File: config.mk
export PLATFORM = ihp-sg13g2
export DESIGN_NAME = e203_exu_wfi_ctrl
export DESIGN_NICKNAME = d
export VERILOG_FILES = /design/src/rtl/e203_exu_wfi_ctrl_pkg.sv /design/src/rtl/e203_exu_wfi_satcnt.sv /design/src/rtl/e203_exu_wfi_ctrl.sv
export SDC_FILE = /design/constraint.sdc
export NUM_CORES = 1
export LEC_CHECK = 0
export BUFFER_PORTS_ARGS = -buffer_cell sg13g2_buf_2
export CAP_MARGIN = 20
export CORE_UTILIZATION = 55
export DETAILED_ROUTE_END_ITERATION = 10
export PLACE_DENSITY = 0.81
export SETUP_SLACK_MARGIN = 0.15
export SYNTH_ARGS = -nofsm -noshare
export SYNTH_HDL_FRONTEND = slang
export SYNTH_SLANG_ARGS = --single-unit
File: constraint.sdc
create_clock -name clk -period 1.7 [get_ports clk]
set_input_delay 0.255 -clock clk [delete_from_list [all_inputs] [get_ports clk]]
set_output_delay 0.255 -clock clk [all_outputs]
set_load 0.02 [all_outputs]
File: src/rtl/e203_exu_wfi_ctrl_pkg.sv
// Shared types and constants for the E203 WFI sleep controller.
// Holds the controller state encoding and the wake-source reduction.
package e203_exu_wfi_ctrl_pkg;

    localparam int unsigned E203_LIRQ_NUM = 1;
    localparam int unsigned E203_WFI_ST_W = 3;

    typedef enum logic [E203_WFI_ST_W-1:0] {
        E203_WFI_ST_IDLE  = 3'd0,
        E203_WFI_ST_DRAIN = 3'd1,
        E203_WFI_ST_HALT  = 3'd2,
        E203_WFI_ST_SLEEP = 3'd3,
        E203_WFI_ST_WAKE  = 3'd4
    } wfi_state_e;

    // Wake ignores the global MIE bit on purpose: WFI must resume on any locally enabled pending interrupt.
    function automatic logic wfi_wake(
        input logic ext_irq,
        input logic meie,
        input logic sft_irq,
        input logic msie,
        input logic tmr_irq,
        input logic mtie,
        input logic lcl_any,
        input logic dbg_irq,
        input logic dbg_halt
    );
        return (ext_irq & meie) | (sft_irq & msie) | (tmr_irq & mtie)
             | lcl_any | dbg_irq | dbg_halt;
    endfunction

endpackage

File: src/rtl/e203_exu_wfi_satcnt.sv
// Saturating up-counter with synchronous clear.
// Clear has priority over increment.
module e203_exu_wfi_satcnt #(
    parameter int unsigned CNT_W = 32
) (
    input  logic             clk,
    input  logic             rst,
    input  logic             inc,
    input  logic             clr,
    output logic [CNT_W-1:0] cnt
);

    logic at_max;

    assign at_max = (cnt == {CNT_W{1'b1}});

    always_ff @(posedge clk or posedge rst) begin
        if (rst) begin
            cnt <= '0;
        end else if (clr) begin
            cnt <= '0;
        end else if (inc && !at_max) begin
            cnt <= cnt + CNT_W'(1);
        end
    end

endmodule

File: src/rtl/e203_exu_wfi_ctrl.sv
// WFI sleep sequencer: drain long-pipe ops, halt IFU/EXU via req/ack,
// sleep until a wake event, then release the halts after a restart delay.
module e203_exu_wfi_ctrl
    import e203_exu_wfi_ctrl_pkg::*;
#(
    parameter int unsigned WAKE_DLY = 2,
    parameter int unsigned CNT_W    = 32
) (
    input  logic                     clk,
    input  logic                     rst,
    input  logic                     wfi_req_valid,
    output logic                     wfi_req_ready,
    input  logic                     dbg_mode,
    input  logic                     oitf_empty,
    input  logic                     amo_wait,
    output logic                     wfi_halt_ifu_req,
    input  logic                     wfi_halt_ifu_ack,
    output logic                     wfi_halt_exu_req,
    input  logic                     wfi_halt_exu_ack,
    input  logic                     ext_irq_r,
    input  logic                     sft_irq_r,
    input  logic                     tmr_irq_r,
    input  logic                     meie_r,
    input  logic                     msie_r,
    input  logic                     mtie_r,
    input  logic [E203_LIRQ_NUM-1:0] lcl_irq_r,
    input  logic                     dbg_irq_r,
    input  logic                     dbg_halt_r,
    output logic                     core_wfi,
    output logic                     wake_pulse,
    output logic [CNT_W-1:0]         sleep_cnt,
    input  logic                     sleep_cnt_clr
);

    localparam int unsigned DLY_W = $clog2(WAKE_DLY + 1);

    wfi_state_e       state;
    wfi_state_e       nxt_state;
    logic             wake;
    logic             req_fire;
    logic             ifu_ack_q;
    logic             exu_ack_q;
    logic             ifu_done;
    logic             exu_done;
    logic [DLY_W-1:0] dly_cnt;
    logic             dly_last;
    logic             sleep_inc;

    assign wake = wfi_wake(ext_irq_r, meie_r, sft_irq_r, msie_r, tmr_irq_r, mtie_r,
                           |lcl_irq_r, dbg_irq_r, dbg_halt_r);

    assign req_fire = wfi_req_valid & wfi_req_ready;

    // Current-cycle ack counts too, so an ack never costs an extra cycle.
    assign ifu_done = ifu_ack_q | wfi_halt_ifu_ack;
    assign exu_done = exu_ack_q | wfi_halt_exu_ack;
    assign dly_last = (dly_cnt == DLY_W'(1));

    // State register.
    always_ff @(posedge clk or posedge rst) begin
        if (rst) begin
            state <= E203_WFI_ST_IDLE;
        end else begin
            state <= nxt_state;
        end
    end

    // Next-state logic; wake always wins over drain/ack progress.
    always_comb begin
        nxt_state = state;
        case (state)
            E203_WFI_ST_IDLE: begin
                if (req_fire && !dbg_mode && !wake) begin
                    nxt_state = E203_WFI_ST_DRAIN;
                end
            end
            E203_WFI_ST_DRAIN: begin
                if (wake) begin
                    nxt_state = E203_WFI_ST_IDLE;
                end else if (oitf_empty && !amo_wait) begin
                    nxt_state = E203_WFI_ST_HALT;
                end
            end
            E203_WFI_ST_HALT: begin
                if (wake) begin
                    nxt_state = E203_WFI_ST_WAKE;
                end else if (ifu_done && exu_done) begin
                    nxt_state = E203_WFI_ST_SLEEP;
                end
            end
            E203_WFI_ST_SLEEP: begin
                if (wake) begin
                    nxt_state = E203_WFI_ST_WAKE;
                end
            end
            E203_WFI_ST_WAKE: begin
                if (dly_last) begin
                    nxt_state = E203_WFI_ST_IDLE;
                end
            end
            default: nxt_state = E203_WFI_ST_IDLE;
        endcase
    end

    // Outputs decode the state register only, so they cannot glitch.
    always_comb begin
        wfi_req_ready    = 1'b0;
        wfi_halt_ifu_req = 1'b0;
        wfi_halt_exu_req = 1'b0;
        core_wfi         = 1'b0;
        sleep_inc        = 1'b0;
        case (state)
            E203_WFI_ST_IDLE: begin
                wfi_req_ready = 1'b1;
            end
            E203_WFI_ST_HALT,
            E203_WFI_ST_WAKE: begin
                wfi_halt_ifu_req = 1'b1;
                wfi_halt_exu_req = 1'b1;
            end
            E203_WFI_ST_SLEEP: begin
                wfi_halt_ifu_req = 1'b1;
                wfi_halt_exu_req = 1'b1;
                core_wfi         = 1'b1;
                sleep_inc        = 1'b1;
            end
            default: begin
                wfi_req_ready = 1'b0;
            end
        endcase
    end

    // Sticky acks: set while the matching halt is requested, cleared in IDLE.
    always_ff @(posedge clk or posedge rst) begin
        if (rst) begin
            ifu_ack_q <= 1'b0;
            exu_ack_q <= 1'b0;
        end else if (state == E203_WFI_ST_IDLE) begin
            ifu_ack_q <= 1'b0;
            exu_ack_q <= 1'b0;
        end else begin
            if (wfi_halt_ifu_req && wfi_halt_ifu_ack) begin
                ifu_ack_q <= 1'b1;
            end
            if (wfi_halt_exu_req && wfi_halt_exu_ack) begin
                exu_ack_q <= 1'b1;
            end
        end
    end

    // Restart delay: loaded on WAKE entry, counts down to 1 before release.
    always_ff @(posedge clk or posedge rst) begin
        if (rst) begin
            dly_cnt <= '0;
        end else if ((state != E203_WFI_ST_WAKE) && (nxt_state == E203_WFI_ST_WAKE)) begin
            dly_cnt <= DLY_W'(WAKE_DLY);
        end else if ((state == E203_WFI_ST_WAKE) && (dly_cnt != '0)) begin
            dly_cnt <= dly_cnt - DLY_W'(1);
        end
    end

    // Strobe coincides with the first IDLE cycle after WAKE.
    always_ff @(posedge clk or posedge rst) begin
        if (rst) begin
            wake_pulse <= 1'b0;
        end else begin
            wake_pulse <= (state == E203_WFI_ST_WAKE) && (nxt_state == E203_WFI_ST_IDLE);
        end
    end

    e203_exu_wfi_satcnt #(
        .CNT_W (CNT_W)
    ) u_sleep_cnt (
        .clk (clk),
        .rst (rst),
        .inc (sleep_inc),
        .clr (sleep_cnt_clr),
        .cnt (sleep_cnt)
    );

endmodule

==> out/qor.yml, run 1 <==
cp-end-kind: "flip-flop"
clockRootBuffer: "buf_4"
final_cell_mix: "57 x buf_2, 40 x dfrbpq_1, 26 x nor2_1"
start_util: 0.586
combPwrFrac: 0.050
worst-path-max-fanout: 8
tightest_slew_ns: 0.256
vias_per_cell: 6.21
die_x_um: 123
grt_setup_unrepaired: "false"
leakage_uw: 0.174
yosysWarnings: 1
final_nets: 349
cts_hold_buf: 0
dp_slack_ns: 0.218
cts_max_level: 3
postPlaceCellArea_um2: 4720
max_cap_violations: 0
clkPwrFrac: 0.220
synth_ff_type: "dfrbpq_1"
syn-cell-area_um2: 4260
hold_viol: 0
irDropWorstVdd_uv: 5480
core_um2: 7260
hold_path_class: "in2reg"
globalplace.congestion: 0.559
cts_max_path_buffers: 2
wl_per_cell_um: 23.4
layout_commonest_cell: "buf_2"
fin_area_um2: 4860
dieHeight_um: 123
crit_arrival_ns: 1.54
internal_power_uw: 1520
grt_max_degree: 9
vias: 2043
drt_wl_total_um: 7700
dr.pass1.iters: 4
routed-wl-metal3_um: 3400
cts_buffers: 9
dr_wl_metal4_um: 199
drc_errors: 0
cts_tree: "built"
stdcell_count: 329
antenna_found_initial: 0
power_density_nw_per_um2: 365
switching_share: 0.145
p_sw_uw: 258
final_core_util: 0.669
drive_above_1_share: 0.249
regArea_um2: 1960
cts_setup_buffers: 0
rows: 22
start_kind: "flip-flop"
period_needed_ns: 1.43
grt_usage: 0.0708
layout_setup_ws_ns: 0.265
areaGrowthSynthToFinish_pct: 14.2
synthCells: 257
clock-sinks: 40
setup_viol: 0
seq_area_frac_synth: 0.460
dp_hpwl_um: 6040
worstPathRequired_ns: 1.80
grt_pass1_vias: 2039
p_seq_frac: 0.730
syn_area_per_cell_um2: 16.6
relSlewSlack: 0.898
ys_types: 35
postSynthNetCount: 275
cts_resized: 0
grt-ovfl-total: 0
metal2_length_um: 4100
placedCellCount: 319
fill_cells: 362
finalMaxSlewViolations: 0
worstSkewPairLatency_ns: 0.22
portBuffers: 54
grt_first_pass_wirelength_um: 12300
antennaDiodeCount: 0
fmax_ghz: 0.697
path_clk_slew_ns: 0.04
path_class: "reg2reg"
io_pins: 55
status: "complete, no violations"
drt-initial-drc-count: 123
min_period_over_period: 0.844
ys_ff_latch: 40
antenna_left: 0
drv_fanout: 0
multi_input_area_um2: 2050
taps: 0
dieArea_um2: 15100
tns_ns: 0
skew_ns: 0.00609
[power groups by stage]
stage	clock network [uW]	logic [uW]	registers, uW
2_1_floorplan	0	50.0	1310
3_3_place_gp	0	86.5	1310
3_5_place_dp	0	89.3	1310
4_1_cts	404	89.5	1290
5_1_grt	439	99.1	1290
6_report	391	88.5	1300
[routing by layer]
layer | GRT usage | share of wire | vias up
Metal1 | - | - | 1081
Metal2 | 0.186 | 0.53 | 921
Metal3 | 0.107 | 0.44 | 41
Metal4 | 0 | 0.026 | 0
Metal5 | 0 | 0 | -
[metrics by stage]
stage,total power (uW),hold WS (ns)
floorplan,1360,0.278
global placement,1400,0.290
detailed placement,1400,0.301
CTS,1790,0.223
global route,1830,0.225
finish,1770,0.233
[registers in the layout (all words and copies together) (netlist names)]
register / count
dly_cnt: 2
exu_ack_q: 1
ifu_ack_q: 1
state: 3
u_sleep_cnt.cnt: 32
wake_pulse: 1
[cell usage after synthesis, types with 2 or more instances]
| cell | instances | area, um2 |
|---|---|---|
| dfrbpq_1 | 40 | 1960 |
| nor2_1 | 26 | 189 |
| o21ai_1 | 18 | 163 |
| nor2b_1 | 16 | 145 |
| a21oi_1 | 15 | 136 |
| mux2_1 | 15 | 272 |
| nand2_1 | 15 | 109 |
| nand3_1 | 14 | 127 |
| nand4_1 | 12 | 131 |
| inv_1 | 11 | 59.9 |
| nor3_2 | 10 | 163 |
| or3_1 | 10 | 127 |
| buf_1 | 5 | 36.3 |
| nor3_1 | 5 | 45.4 |
| nor4_1 | 5 | 54.4 |
| a22oi_1 | 4 | 43.4 |
| and2_1 | 4 | 36.3 |
| xnor2_1 | 4 | 58.1 |
| buf_2 | 3 | 27.2 |
| dlygate4sd2_1 | 3 | 43.5 |
| nand2b_1 | 3 | 27.2 |
| and3_1 | 2 | 25.4 |
| and4_1 | 2 | 29.0 |
| nand3b_1 | 2 | 25.4 |
| nor4_2 | 2 | 43.5 |
| or2_1 | 2 | 18.1 |
[area by class of cell]
cell class | instances | area share
clock buffers | 9 | 0.0269
inverters | 11 | 0.0123
multi-input cells | 192 | 0.421
flip-flops and latches | 40 | 0.403
repair buffers | 77 | 0.136
[cell families (layout without fill, tap and decap cells)]
kind of cell | Yosys count | in the layout | share of synthesized area
and+or+nand+nor | 135 | 135 | 0.320
DFF | 40 | 40 | 0.460
muxes | 15 | 15 | 0.0639
AOI/OAI and AO/OA | 38 | 38 | 0.0835
xor gates and xnor gates | 4 | 4 | 0.0136
buffers and inverters | 25 | 97 | 0.0588
[critical path: stages, from the launching register on]
cell and delay (ns):
dfrbpq_1 0.23, nand3_1 0.16, or4_1 0.36, nor2_2 0.17
buf_2 0.18, nor3_1 0.08, mux2_1 0.14
[path summary, 6_finish.rpt]
check | from | end | slack [ns] | cells past startpoint
worst max register to register | u_sleep_cnt.cnt[16]$_DFFE_PP0P_ | u_sleep_cnt.cnt[19]$_DFFE_PP0P_ | 0.27 | 6
worst min-delay path | oitf_empty | state[1]$_DFF_PP0_ | 0.23 | 3
worst min register to register | ifu_ack_q$_DFFE_PP0P_ | ifu_ack_q$_DFFE_PP0P_ | 0.31 | 2
worst max-delay path | u_sleep_cnt.cnt[16]$_DFFE_PP0P_ | u_sleep_cnt.cnt[19]$_DFFE_PP0P_ | 0.27 | 6
max in group asynchronous | rst | u_sleep_cnt.cnt[8]$_DFFE_PP0P_ | 0.94 | 4
min in group asynchronous | rst | exu_ack_q$_DFFE_PP0P_ | 0.39 | 2
Power figures use the tool's default switching activity.
==> run 2, diff against run 1 <==
--- a/config.mk
+++ b/config.mk
@@ -7,9 +7,9 @@
 export LEC_CHECK = 0
 export BUFFER_PORTS_ARGS = -buffer_cell sg13g2_buf_2
 export CAP_MARGIN = 20
-export CORE_UTILIZATION = 55
+export CORE_UTILIZATION = 50
 export DETAILED_ROUTE_END_ITERATION = 10
-export PLACE_DENSITY = 0.81
+export PLACE_DENSITY = 0.78
 export SETUP_SLACK_MARGIN = 0.15
 export SYNTH_ARGS = -nofsm -noshare
 export SYNTH_HDL_FRONTEND = slang
==> constraint.sdc (replaced) <==
create_clock -name clk -period 1.25 [get_ports clk]
set_input_delay 0.1875 -clock clk [delete_from_list [all_inputs] [get_ports clk]]
set_output_delay 0.1875 -clock clk [all_outputs]
set_load 0.02 [all_outputs]
==> run 2 against run 1 <==
  * The flow now finishes with violations (setup timing)
  * Clock power is 61% higher
  * Setup slack worse by 0.32 ns
  * Via count is 12% higher
  * Critical path depth is 2 higher
  * Utilization is 0.37 points higher
  * Final area is 15% higher
  * Critical path type unchanged
  * Largest cell class unchanged
==> out/qor.yml, run 2 (synthesis gave the netlist of run 1 again) <==
crit_arrival_ns: 1.42  # was 1.54 ns
cts_hold_buf: 0  # unchanged
dr_wl_metal4_um: 346  # was 199 um
hold_viol: 0  # unchanged
io_pins: 55  # unchanged
cts_tree: "built"  # unchanged
violations: "setup timing"
cts_buffers: 9  # unchanged
drive_above_1_share: 0.332  # was 0.249
worstPathRequired_ns: 1.36  # was 1.80 ns
min_period_over_period: 1.05  # was 0.844
leakage_uw: 0.202  # was 0.174 uW
vias: 2278  # was 2043
p_sw_uw: 390  # was 258 uW
grt_first_pass_wirelength_um: 14300  # was 12300 um
drv_fanout: 0  # unchanged
globalplace.congestion: 0.540  # was 0.559
dieHeight_um: 127  # was 123 um
metal2_length_um: 5000  # was 4100 um
period_needed_ns: 1.31  # was 1.43 ns
drc_errors: 0  # unchanged
dieArea_um2: 16200  # was 15100 um2
reg2reg_depth: 8  # was 6
grt_setup_unrepaired: "true"  # was false
switching_share: 0.154  # was 0.145
layout_commonest_cell: "buf_2"  # unchanged
regMostFlops: "u_sleep_cnt.cnt"  # unchanged
routed-wl-metal3_um: 3910  # was 3400 um
antennaDiodeCount: 0  # unchanged
setup_viol: 26  # was 0
cts_max_path_buffers: 2  # unchanged
largest_reg_flops: 32  # unchanged
path_clk_slew_ns: 0.04  # about the same
start_kind: "flip-flop"  # unchanged
cpPeakStageDelay_ns: 0.23  # was 0.36 ns
skew_ns: 0.00484  # was 0.00609 ns
final_core_util: 0.673  # was 0.669
path_cells: "nand4_1, or4_1, buf_1, buf_2, nor2_2, buf_8, nor3_2, mux2_1"  # was nand3_1, or4_1, nor2_2, buf_2, nor3_1, mux2_1
internal_power_uw: 2140  # was 1520 uW
drt-initial-drc-count: 184  # was 123
path_class: "reg2reg"  # unchanged
taps: 0  # unchanged
tightest_slew_ns: 0.256  # about the same
p_total_uw: 2530  # was 1770 uW
max_cap_violations: 0  # unchanged
finalMaxSlewViolations: 0  # unchanged
clockRootBuffer: "buf_4"  # unchanged
reg2reg_from: "u_sleep_cnt.cnt[23]$_DFFE_PP0P_"  # was u_sleep_cnt.cnt[16]$_DFFE_PP0P_
largestRegisters: "u_sleep_cnt.cnt x32, state x3, dly_cnt x2"  # unchanged
clkPwrFrac: 0.249  # was 0.220
grt_usage: 0.0800  # was 0.0708
dp_hpwl_um: 6840  # was 6040 um
final_cell_mix: "64 x buf_2, 62 x buf_1, 26 x dfrbpq_1"  # was 57 x buf_2, 40 x dfrbpq_1, 26 x nor2_1
fmax_ghz: 0.765  # was 0.697 GHz
relSlewSlack: 0.898  # about the same
grt_pass1_vias: 2290  # was 2039
combPwrFrac: 0.055  # was 0.050
grt-ovfl-total: 0  # unchanged
p_seq_frac: 0.696  # was 0.730
core_um2: 8320  # was 7260 um2
r2r_slack_ns: -0.06  # was 0.27 ns
hold_path_class: "in2reg"  # unchanged
rows: 24  # was 22
power_density_nw_per_um2: 452  # was 365 nW/um2
antenna_found_initial: 0  # unchanged
clock-sinks: 40  # unchanged
portBuffers: 54  # unchanged
die_x_um: 127  # was 123 um
cp-end-kind: "flip-flop"  # unchanged
status: "finished, violations left"  # was complete, no violations
worst_r2r_endpoint: "u_sleep_cnt.cnt[13]$_DFFE_PP0P_"  # was u_sleep_cnt.cnt[19]$_DFFE_PP0P_
drt_wl_total_um: 9260  # was 7700 um
antenna_left: 0  # unchanged
worst-path-max-fanout: 8  # unchanged
worstSkewPairLatency_ns: 0.23  # was 0.22 ns
start_util: 0.512  # was 0.586
critical_path.startpoint: "u_sleep_cnt.cnt[23]$_DFFE_PP0P_"  # was u_sleep_cnt.cnt[16]$_DFFE_PP0P_
final_nets: 404  # was 349
endpoint: "u_sleep_cnt.cnt[13]$_DFFE_PP0P_"  # was u_sleep_cnt.cnt[19]$_DFFE_PP0P_
layout_setup_ws_ns: -0.0564  # was 0.265 ns
wl_per_cell_um: 23.7  # was 23.4 um
areaGrowthSynthToFinish_pct: 31.4  # was 14.2%
irDropWorstVdd_uv: 2470  # was 5480 uV
slowest_stage: "or4_1"  # unchanged
grt_max_degree: 9  # unchanged
cts_max_level: 3  # unchanged
dr.pass1.iters: 4  # unchanged
vias_per_cell: 5.83  # was 6.21
==> run 2: area by class of cell <==
type	instances	area [um2]
Multi-Input combinational cell	192	2120
Fill cell	418	2720
Timing Repair Buffer	132	1240
Clock buffer	16	181
Inverter	11	61.7
Sequential cell	40	1980
==> run 2: per-layer routing <==
layer / global-route usage / part of all wire / vias up
Metal5: 0 / 0 / -
Metal4: 0.00208 / 0.037 / 0
Metal3: 0.119 / 0.42 / 68
Metal2: 0.210 / 0.54 / 1006
Metal1: - / - / 1204
==> run 2: metrics by stage <==
| stage | TNS, ns | cell area, um2 | cells | hold WS [ns] | worst slack [ns] |
|---|---|---|---|---|---|
| floorplan | -0.678 | 4290 | 257 | 0.278 | -0.0768 |
| global placement | 0 | 5030 | 355 | 0.290 | 0.0347 |
| detailed placement | -0.0601 | 5030 | 355 | 0.301 | -0.0339 |
| CTS | -0.0255 | 5410 | 382 | 0.149 | -0.0137 |
| global route | -2.73 | 5590 | 391 | 0.143 | -0.138 |
| finish | -1.00 | 5590 | 391 | 0.159 | -0.0564 |
==> run 2: critical path, delay by kind of cell, from the launching register on <==
family / cells / cell delay (ns)
buffers and inverters: 3 / 0.29
AND/OR/NAND/NOR: 4 / 0.59
multiplexers: 1 / 0.13
flip-flops: 1 / 0.19
==> run 2: power groups by stage <==
stage	registers, uW	logic, uW	clock network, uW
after global placement	1780	125	0
after detailed placement	1780	129	0
final	1760	138	630
after global routing	1760	150	700
after CTS	1760	133	646
after floorplan	1790	68.0	0
==> run 2: how the worst min path moves through the flow <==
stage                                      from                    end  slack [ns]  depth (start not counted)
after floorplan           exu_ack_q$_DFFE_PP0P_  exu_ack_q$_DFFE_PP0P_        0.28                          2
after global placement    ifu_ack_q$_DFFE_PP0P_  ifu_ack_q$_DFFE_PP0P_        0.29                          2
after detailed placement  ifu_ack_q$_DFFE_PP0P_  ifu_ack_q$_DFFE_PP0P_        0.30                          2
after CTS                            oitf_empty     state[1]$_DFF_PP0_        0.15                          3
after global routing           wfi_halt_ifu_ack  ifu_ack_q$_DFFE_PP0P_        0.14                          3
final                          wfi_halt_ifu_ack  ifu_ack_q$_DFFE_PP0P_        0.16                          3
==> run 2: what timing repair did <==
action	in CTS	in global routing
setup buffers	11	9
cloned	0	0
gates resized for setup	20	22
pin swaps	35	14
setup endpoints to repair	35	36
==> run 3, diff against run 2 <==
--- a/config.mk
+++ b/config.mk
@@ -5,6 +5,7 @@
 export SDC_FILE = /design/constraint.sdc
 export NUM_CORES = 1
 export LEC_CHECK = 0
+export ABC_AREA = 1
 export BUFFER_PORTS_ARGS = -buffer_cell sg13g2_buf_2
 export CAP_MARGIN = 20
 export CORE_UTILIZATION = 50
==> run 3 against run 2 <==
  * The flow still finishes with violations (setup timing)
  * Utilization increased by 10 points
  * Die area decreased by 2.4%
  * Setup slack got worse by 1.4 ns
  * Hold slack got worse by 0.032 ns
  * Sequential share of layout area decreased by 3.0 points
  * Synthesized area decreased by 3.4%
  * Critical path depth increased by 13
  * Highest routed layer is now Metal5
==> out/qor.yml, run 3 <==
areaGrowthSynthToFinish_pct: 47.3  # was 31.4%
regArea_um2: 1970  # was 1980 um2
ys_types: 18  # was 35
drc_errors: 0  # unchanged
synth_common_cells: "79 x nand2_1, 40 x dfrbpq_1, 40 x nor2_1, 38 x inv_1"  # was 40 x dfrbpq_1, 26 x nor2_1, 18 x o21ai_1, 16 x nor2b_1
largestRegisters: "u_sleep_cnt.cnt x32, state x3, dly_cnt x2"  # unchanged
dieArea_um2: 15800  # was 16200 um2
synth_top_area_share: 0.476  # was 0.460
power_density_nw_per_um2: 411  # was 452 nW/um2
tightest_slew_ns: 0.249  # was 0.256 ns
regMostFlops: "u_sleep_cnt.cnt"  # unchanged
globalplace.congestion: 0.475  # was 0.540
ys_ff_latch: 40  # unchanged
clockRootBuffer: "buf_4"  # unchanged
layout_setup_ws_ns: -1.42  # was -0.0564 ns
dr.pass1.iters: 5  # was 4
syn_area_per_cell_um2: 13.3  # was 16.6 um2
yosysWarnings: 1  # unchanged
syn-cell-area_um2: 4110  # was 4260 um2
io_pins: 55  # unchanged
layout_commonest_cell: "buf_1"  # was buf_2
irDropWorstVdd_uv: 14500  # was 2470 uV
path_delay_family: "simple AND/OR/NAND/NOR gates"  # unchanged
status: "finished, violations left"  # unchanged
fin_area_um2: 6060  # was 5590 um2
hold_viol: 0  # unchanged
metal2_length_um: 6070  # was 5000 um
cp_num_buf_inv: 4  # was 3
dp_hpwl_um: 7000  # was 6840 um
cpPeakStageDelay_ns: 0.20  # was 0.23 ns
finalMaxSlewViolations: 0  # unchanged
fill_cells: 335  # was 418
routed-wl-metal3_um: 4320  # was 3910 um
clock-sinks: 40  # unchanged
grt_pass1_vias: 2553  # was 2290
path_cells: "nand2_2, nor3_2, nand4_1, nor3_2, nand4_1, nor3_2, nand4_1, nor3_2, buf_1, nand4_1, nor3_2, nand4_1, nor3_2, nand4_1, nand2_2, nand2_2, buf_4, buf_1, buf_1, nand2_2, nand2_1"  # was nand4_1, or4_1, buf_1, buf_2, nor2_2, buf_8, nor3_2, mux2_1
cts_max_path_buffers: 2  # unchanged
antenna_left: 0  # unchanged
multi_input_area_um2: 2010  # was 2120 um2
start_kind: "flip-flop"  # unchanged
portBuffers: 54  # unchanged
cts_tree: "built"  # unchanged
final_core_util: 0.772  # was 0.673
taps: 0  # unchanged
leakage_uw: 0.158  # was 0.202 uW
relSlewSlack: 0.901  # was 0.898
p_total_uw: 2490  # was 2530 uW
grt_setup_unrepaired: "true"  # unchanged
max_cap_violations: 0  # unchanged
dr_wl_metal4_um: 1330  # was 346 um
slowest_stage: "dfrbpq_2"  # was or4_1
yosysTopAreaCell: "dfrbpq_1"  # unchanged
cts_max_level: 3  # unchanged
drv_fanout: 0  # unchanged
core_um2: 7850  # was 8320 um2
placedCellCount: 433  # was 355
hold_path_class: "in2reg"  # unchanged
synthTopCellsByArea: "dfrbpq_1 48%, nand2_1 14%, nor2_1 7.1%"  # was dfrbpq_1 46%, mux2_1 6.4%, nor2_1 4.4%
final_nets: 499  # was 404
synth_ff_type: "dfrbpq_1"  # unchanged
antennaDiodeCount: 0  # unchanged
path_clk_slew_ns: 0.05  # was 0.04 ns
grt_first_pass_wirelength_um: 15600  # was 14300 um
period_needed_ns: 2.67  # was 1.31 ns
cts_buffers: 9  # unchanged
setup_viol: 32  # was 26
cts_hold_buf: 0  # unchanged
synth_most_common_cell: "nand2_1"  # was dfrbpq_1
wl_per_cell_um: 24.3  # was 23.7 um
rows: 23  # was 24
vias: 2867  # was 2278
grt_max_degree: 9  # unchanged
min_period_over_period: 2.13  # was 1.05
stdcell_count: 485  # was 391
postSynthNetCount: 327  # was 275
crit_arrival_ns: 2.78  # was 1.42 ns
path_class: "reg2reg"  # unchanged
grt_usage: 0.0875  # was 0.0800
seq_area_frac_synth: 0.476  # was 0.460
worstSkewPairLatency_ns: 0.24  # was 0.23 ns
drt-initial-drc-count: 227  # was 184
largest_reg_flops: 32  # unchanged
fmax_ghz: 0.375  # was 0.765 GHz
worst-path-max-fanout: 4  # was 8
die_x_um: 126  # was 127 um
postPlaceCellArea_um2: 5280  # was 5030 um2
vias_per_cell: 5.91  # was 5.83
skew_ns: 0.00754  # was 0.00484 ns
start_util: 0.524  # was 0.512
antenna_found_initial: 0  # unchanged
violations: "setup timing"  # unchanged
worstPathRequired_ns: 1.37  # was 1.36 ns
cp-end-kind: "flip-flop"  # unchanged
grt-ovfl-total: 0  # unchanged
synthCells: 309  # was 257
drive_above_1_share: 0.295  # was 0.332
drt_wl_total_um: 11800  # was 9260 um
final_cell_mix: "104 x buf_1, 57 x buf_2, 47 x nand2_1"  # was 64 x buf_2, 62 x buf_1, 26 x dfrbpq_1
dieHeight_um: 126  # was 127 um
run 3: cells by family after synthesis:
kind of cell | count (synthesis) | share of synthesized area
flip-flops | 40 | 0.476
XOR/XNOR | 2 | 0.00706
AND/OR/NAND/NOR | 205 | 0.416
AO/OA/AOI/OAI | 12 | 0.0282
buffers and inverters | 50 | 0.0723
run 3: cell type report:
type,instances,share of cell area
repair buffers,173,0.279
clock buffers,15,0.0287
flip-flops and latches,40,0.325
inverters,38,0.0356
multi-input cells,219,0.331
run 3: where the power goes:
group	internal, uW	switching [uW]	total, uW
clock network	318	314	632
registers	1730	0.931	1730
logic	57.9	70.3	128
total	2100	386	2490
run 3: per-stage QoR:
step / hold slack, ns / worst slack [ns] / TNS, ns
6_report: 0.128 / -1.42 / -42.32
5_1_grt: 0.115 / -1.67 / -49.29
4_1_cts: 0.115 / -1.14 / -35.44
3_5_place_dp: 0.306 / -1.16 / -35.81
3_3_place_gp: 0.290 / -1.02 / -31.83
2_1_floorplan: 0.277 / -1.49 / -46.69
run 3: per-layer routing:
layer,up-vias,GRT usage,share of wire
Metal1,1383,-,-
Metal2,1278,0.242,0.52
Metal3,198,0.120,0.37
Metal4,8,0.00453,0.11
Metal5,-,0,0.0047
run 3: path summary, 6_finish.rpt:
check                      depth (start not counted)                           start  slack [ns]                               to
hold reg to reg                                    2           ifu_ack_q$_DFFE_PP0P_        0.31            ifu_ack_q$_DFFE_PP0P_
setup reg to reg                                  21  u_sleep_cnt.cnt[1]$_DFFE_PP0P_       -1.42  u_sleep_cnt.cnt[24]$_DFFE_PP0P_
hold / removal                                     3                wfi_halt_exu_ack        0.13            exu_ack_q$_DFFE_PP0P_
setup / recovery                                  21  u_sleep_cnt.cnt[1]$_DFFE_PP0P_       -1.42  u_sleep_cnt.cnt[24]$_DFFE_PP0P_
min in group asynchronous                          2                             rst        0.29  u_sleep_cnt.cnt[30]$_DFFE_PP0P_
max in group asynchronous                          3                             rst        0.64  u_sleep_cnt.cnt[10]$_DFFE_PP0P_
run 3: repair_timing:
item | 4_1_cts | 5_1_grt
endpoints found under the setup margin | 33 | 36
pin swaps | 1 | 3
cloned | 0 | 0
setup buffers | 22 | 15
gates resized for setup | 9 | 45
run 3: worst reg2reg max path, stage by stage, from the launching register on:
cell	delay [ns]
dfrbpq_2	0.20
nand2_2	0.06
nor3_2	0.08
nand4_1	0.15
nor3_2	0.11
nand4_1	0.15
nor3_2	0.13
nand4_1	0.19
nor3_2	0.12
buf_1	0.11
nand4_1	0.14
nor3_2	0.12
nand4_1	0.16
nor3_2	0.12
nand4_1	0.16
nand2_2	0.11
nand2_2	0.08
buf_4	0.11
buf_1	0.07
buf_1	0.07
nand2_2	0.04
nand2_1	0.07
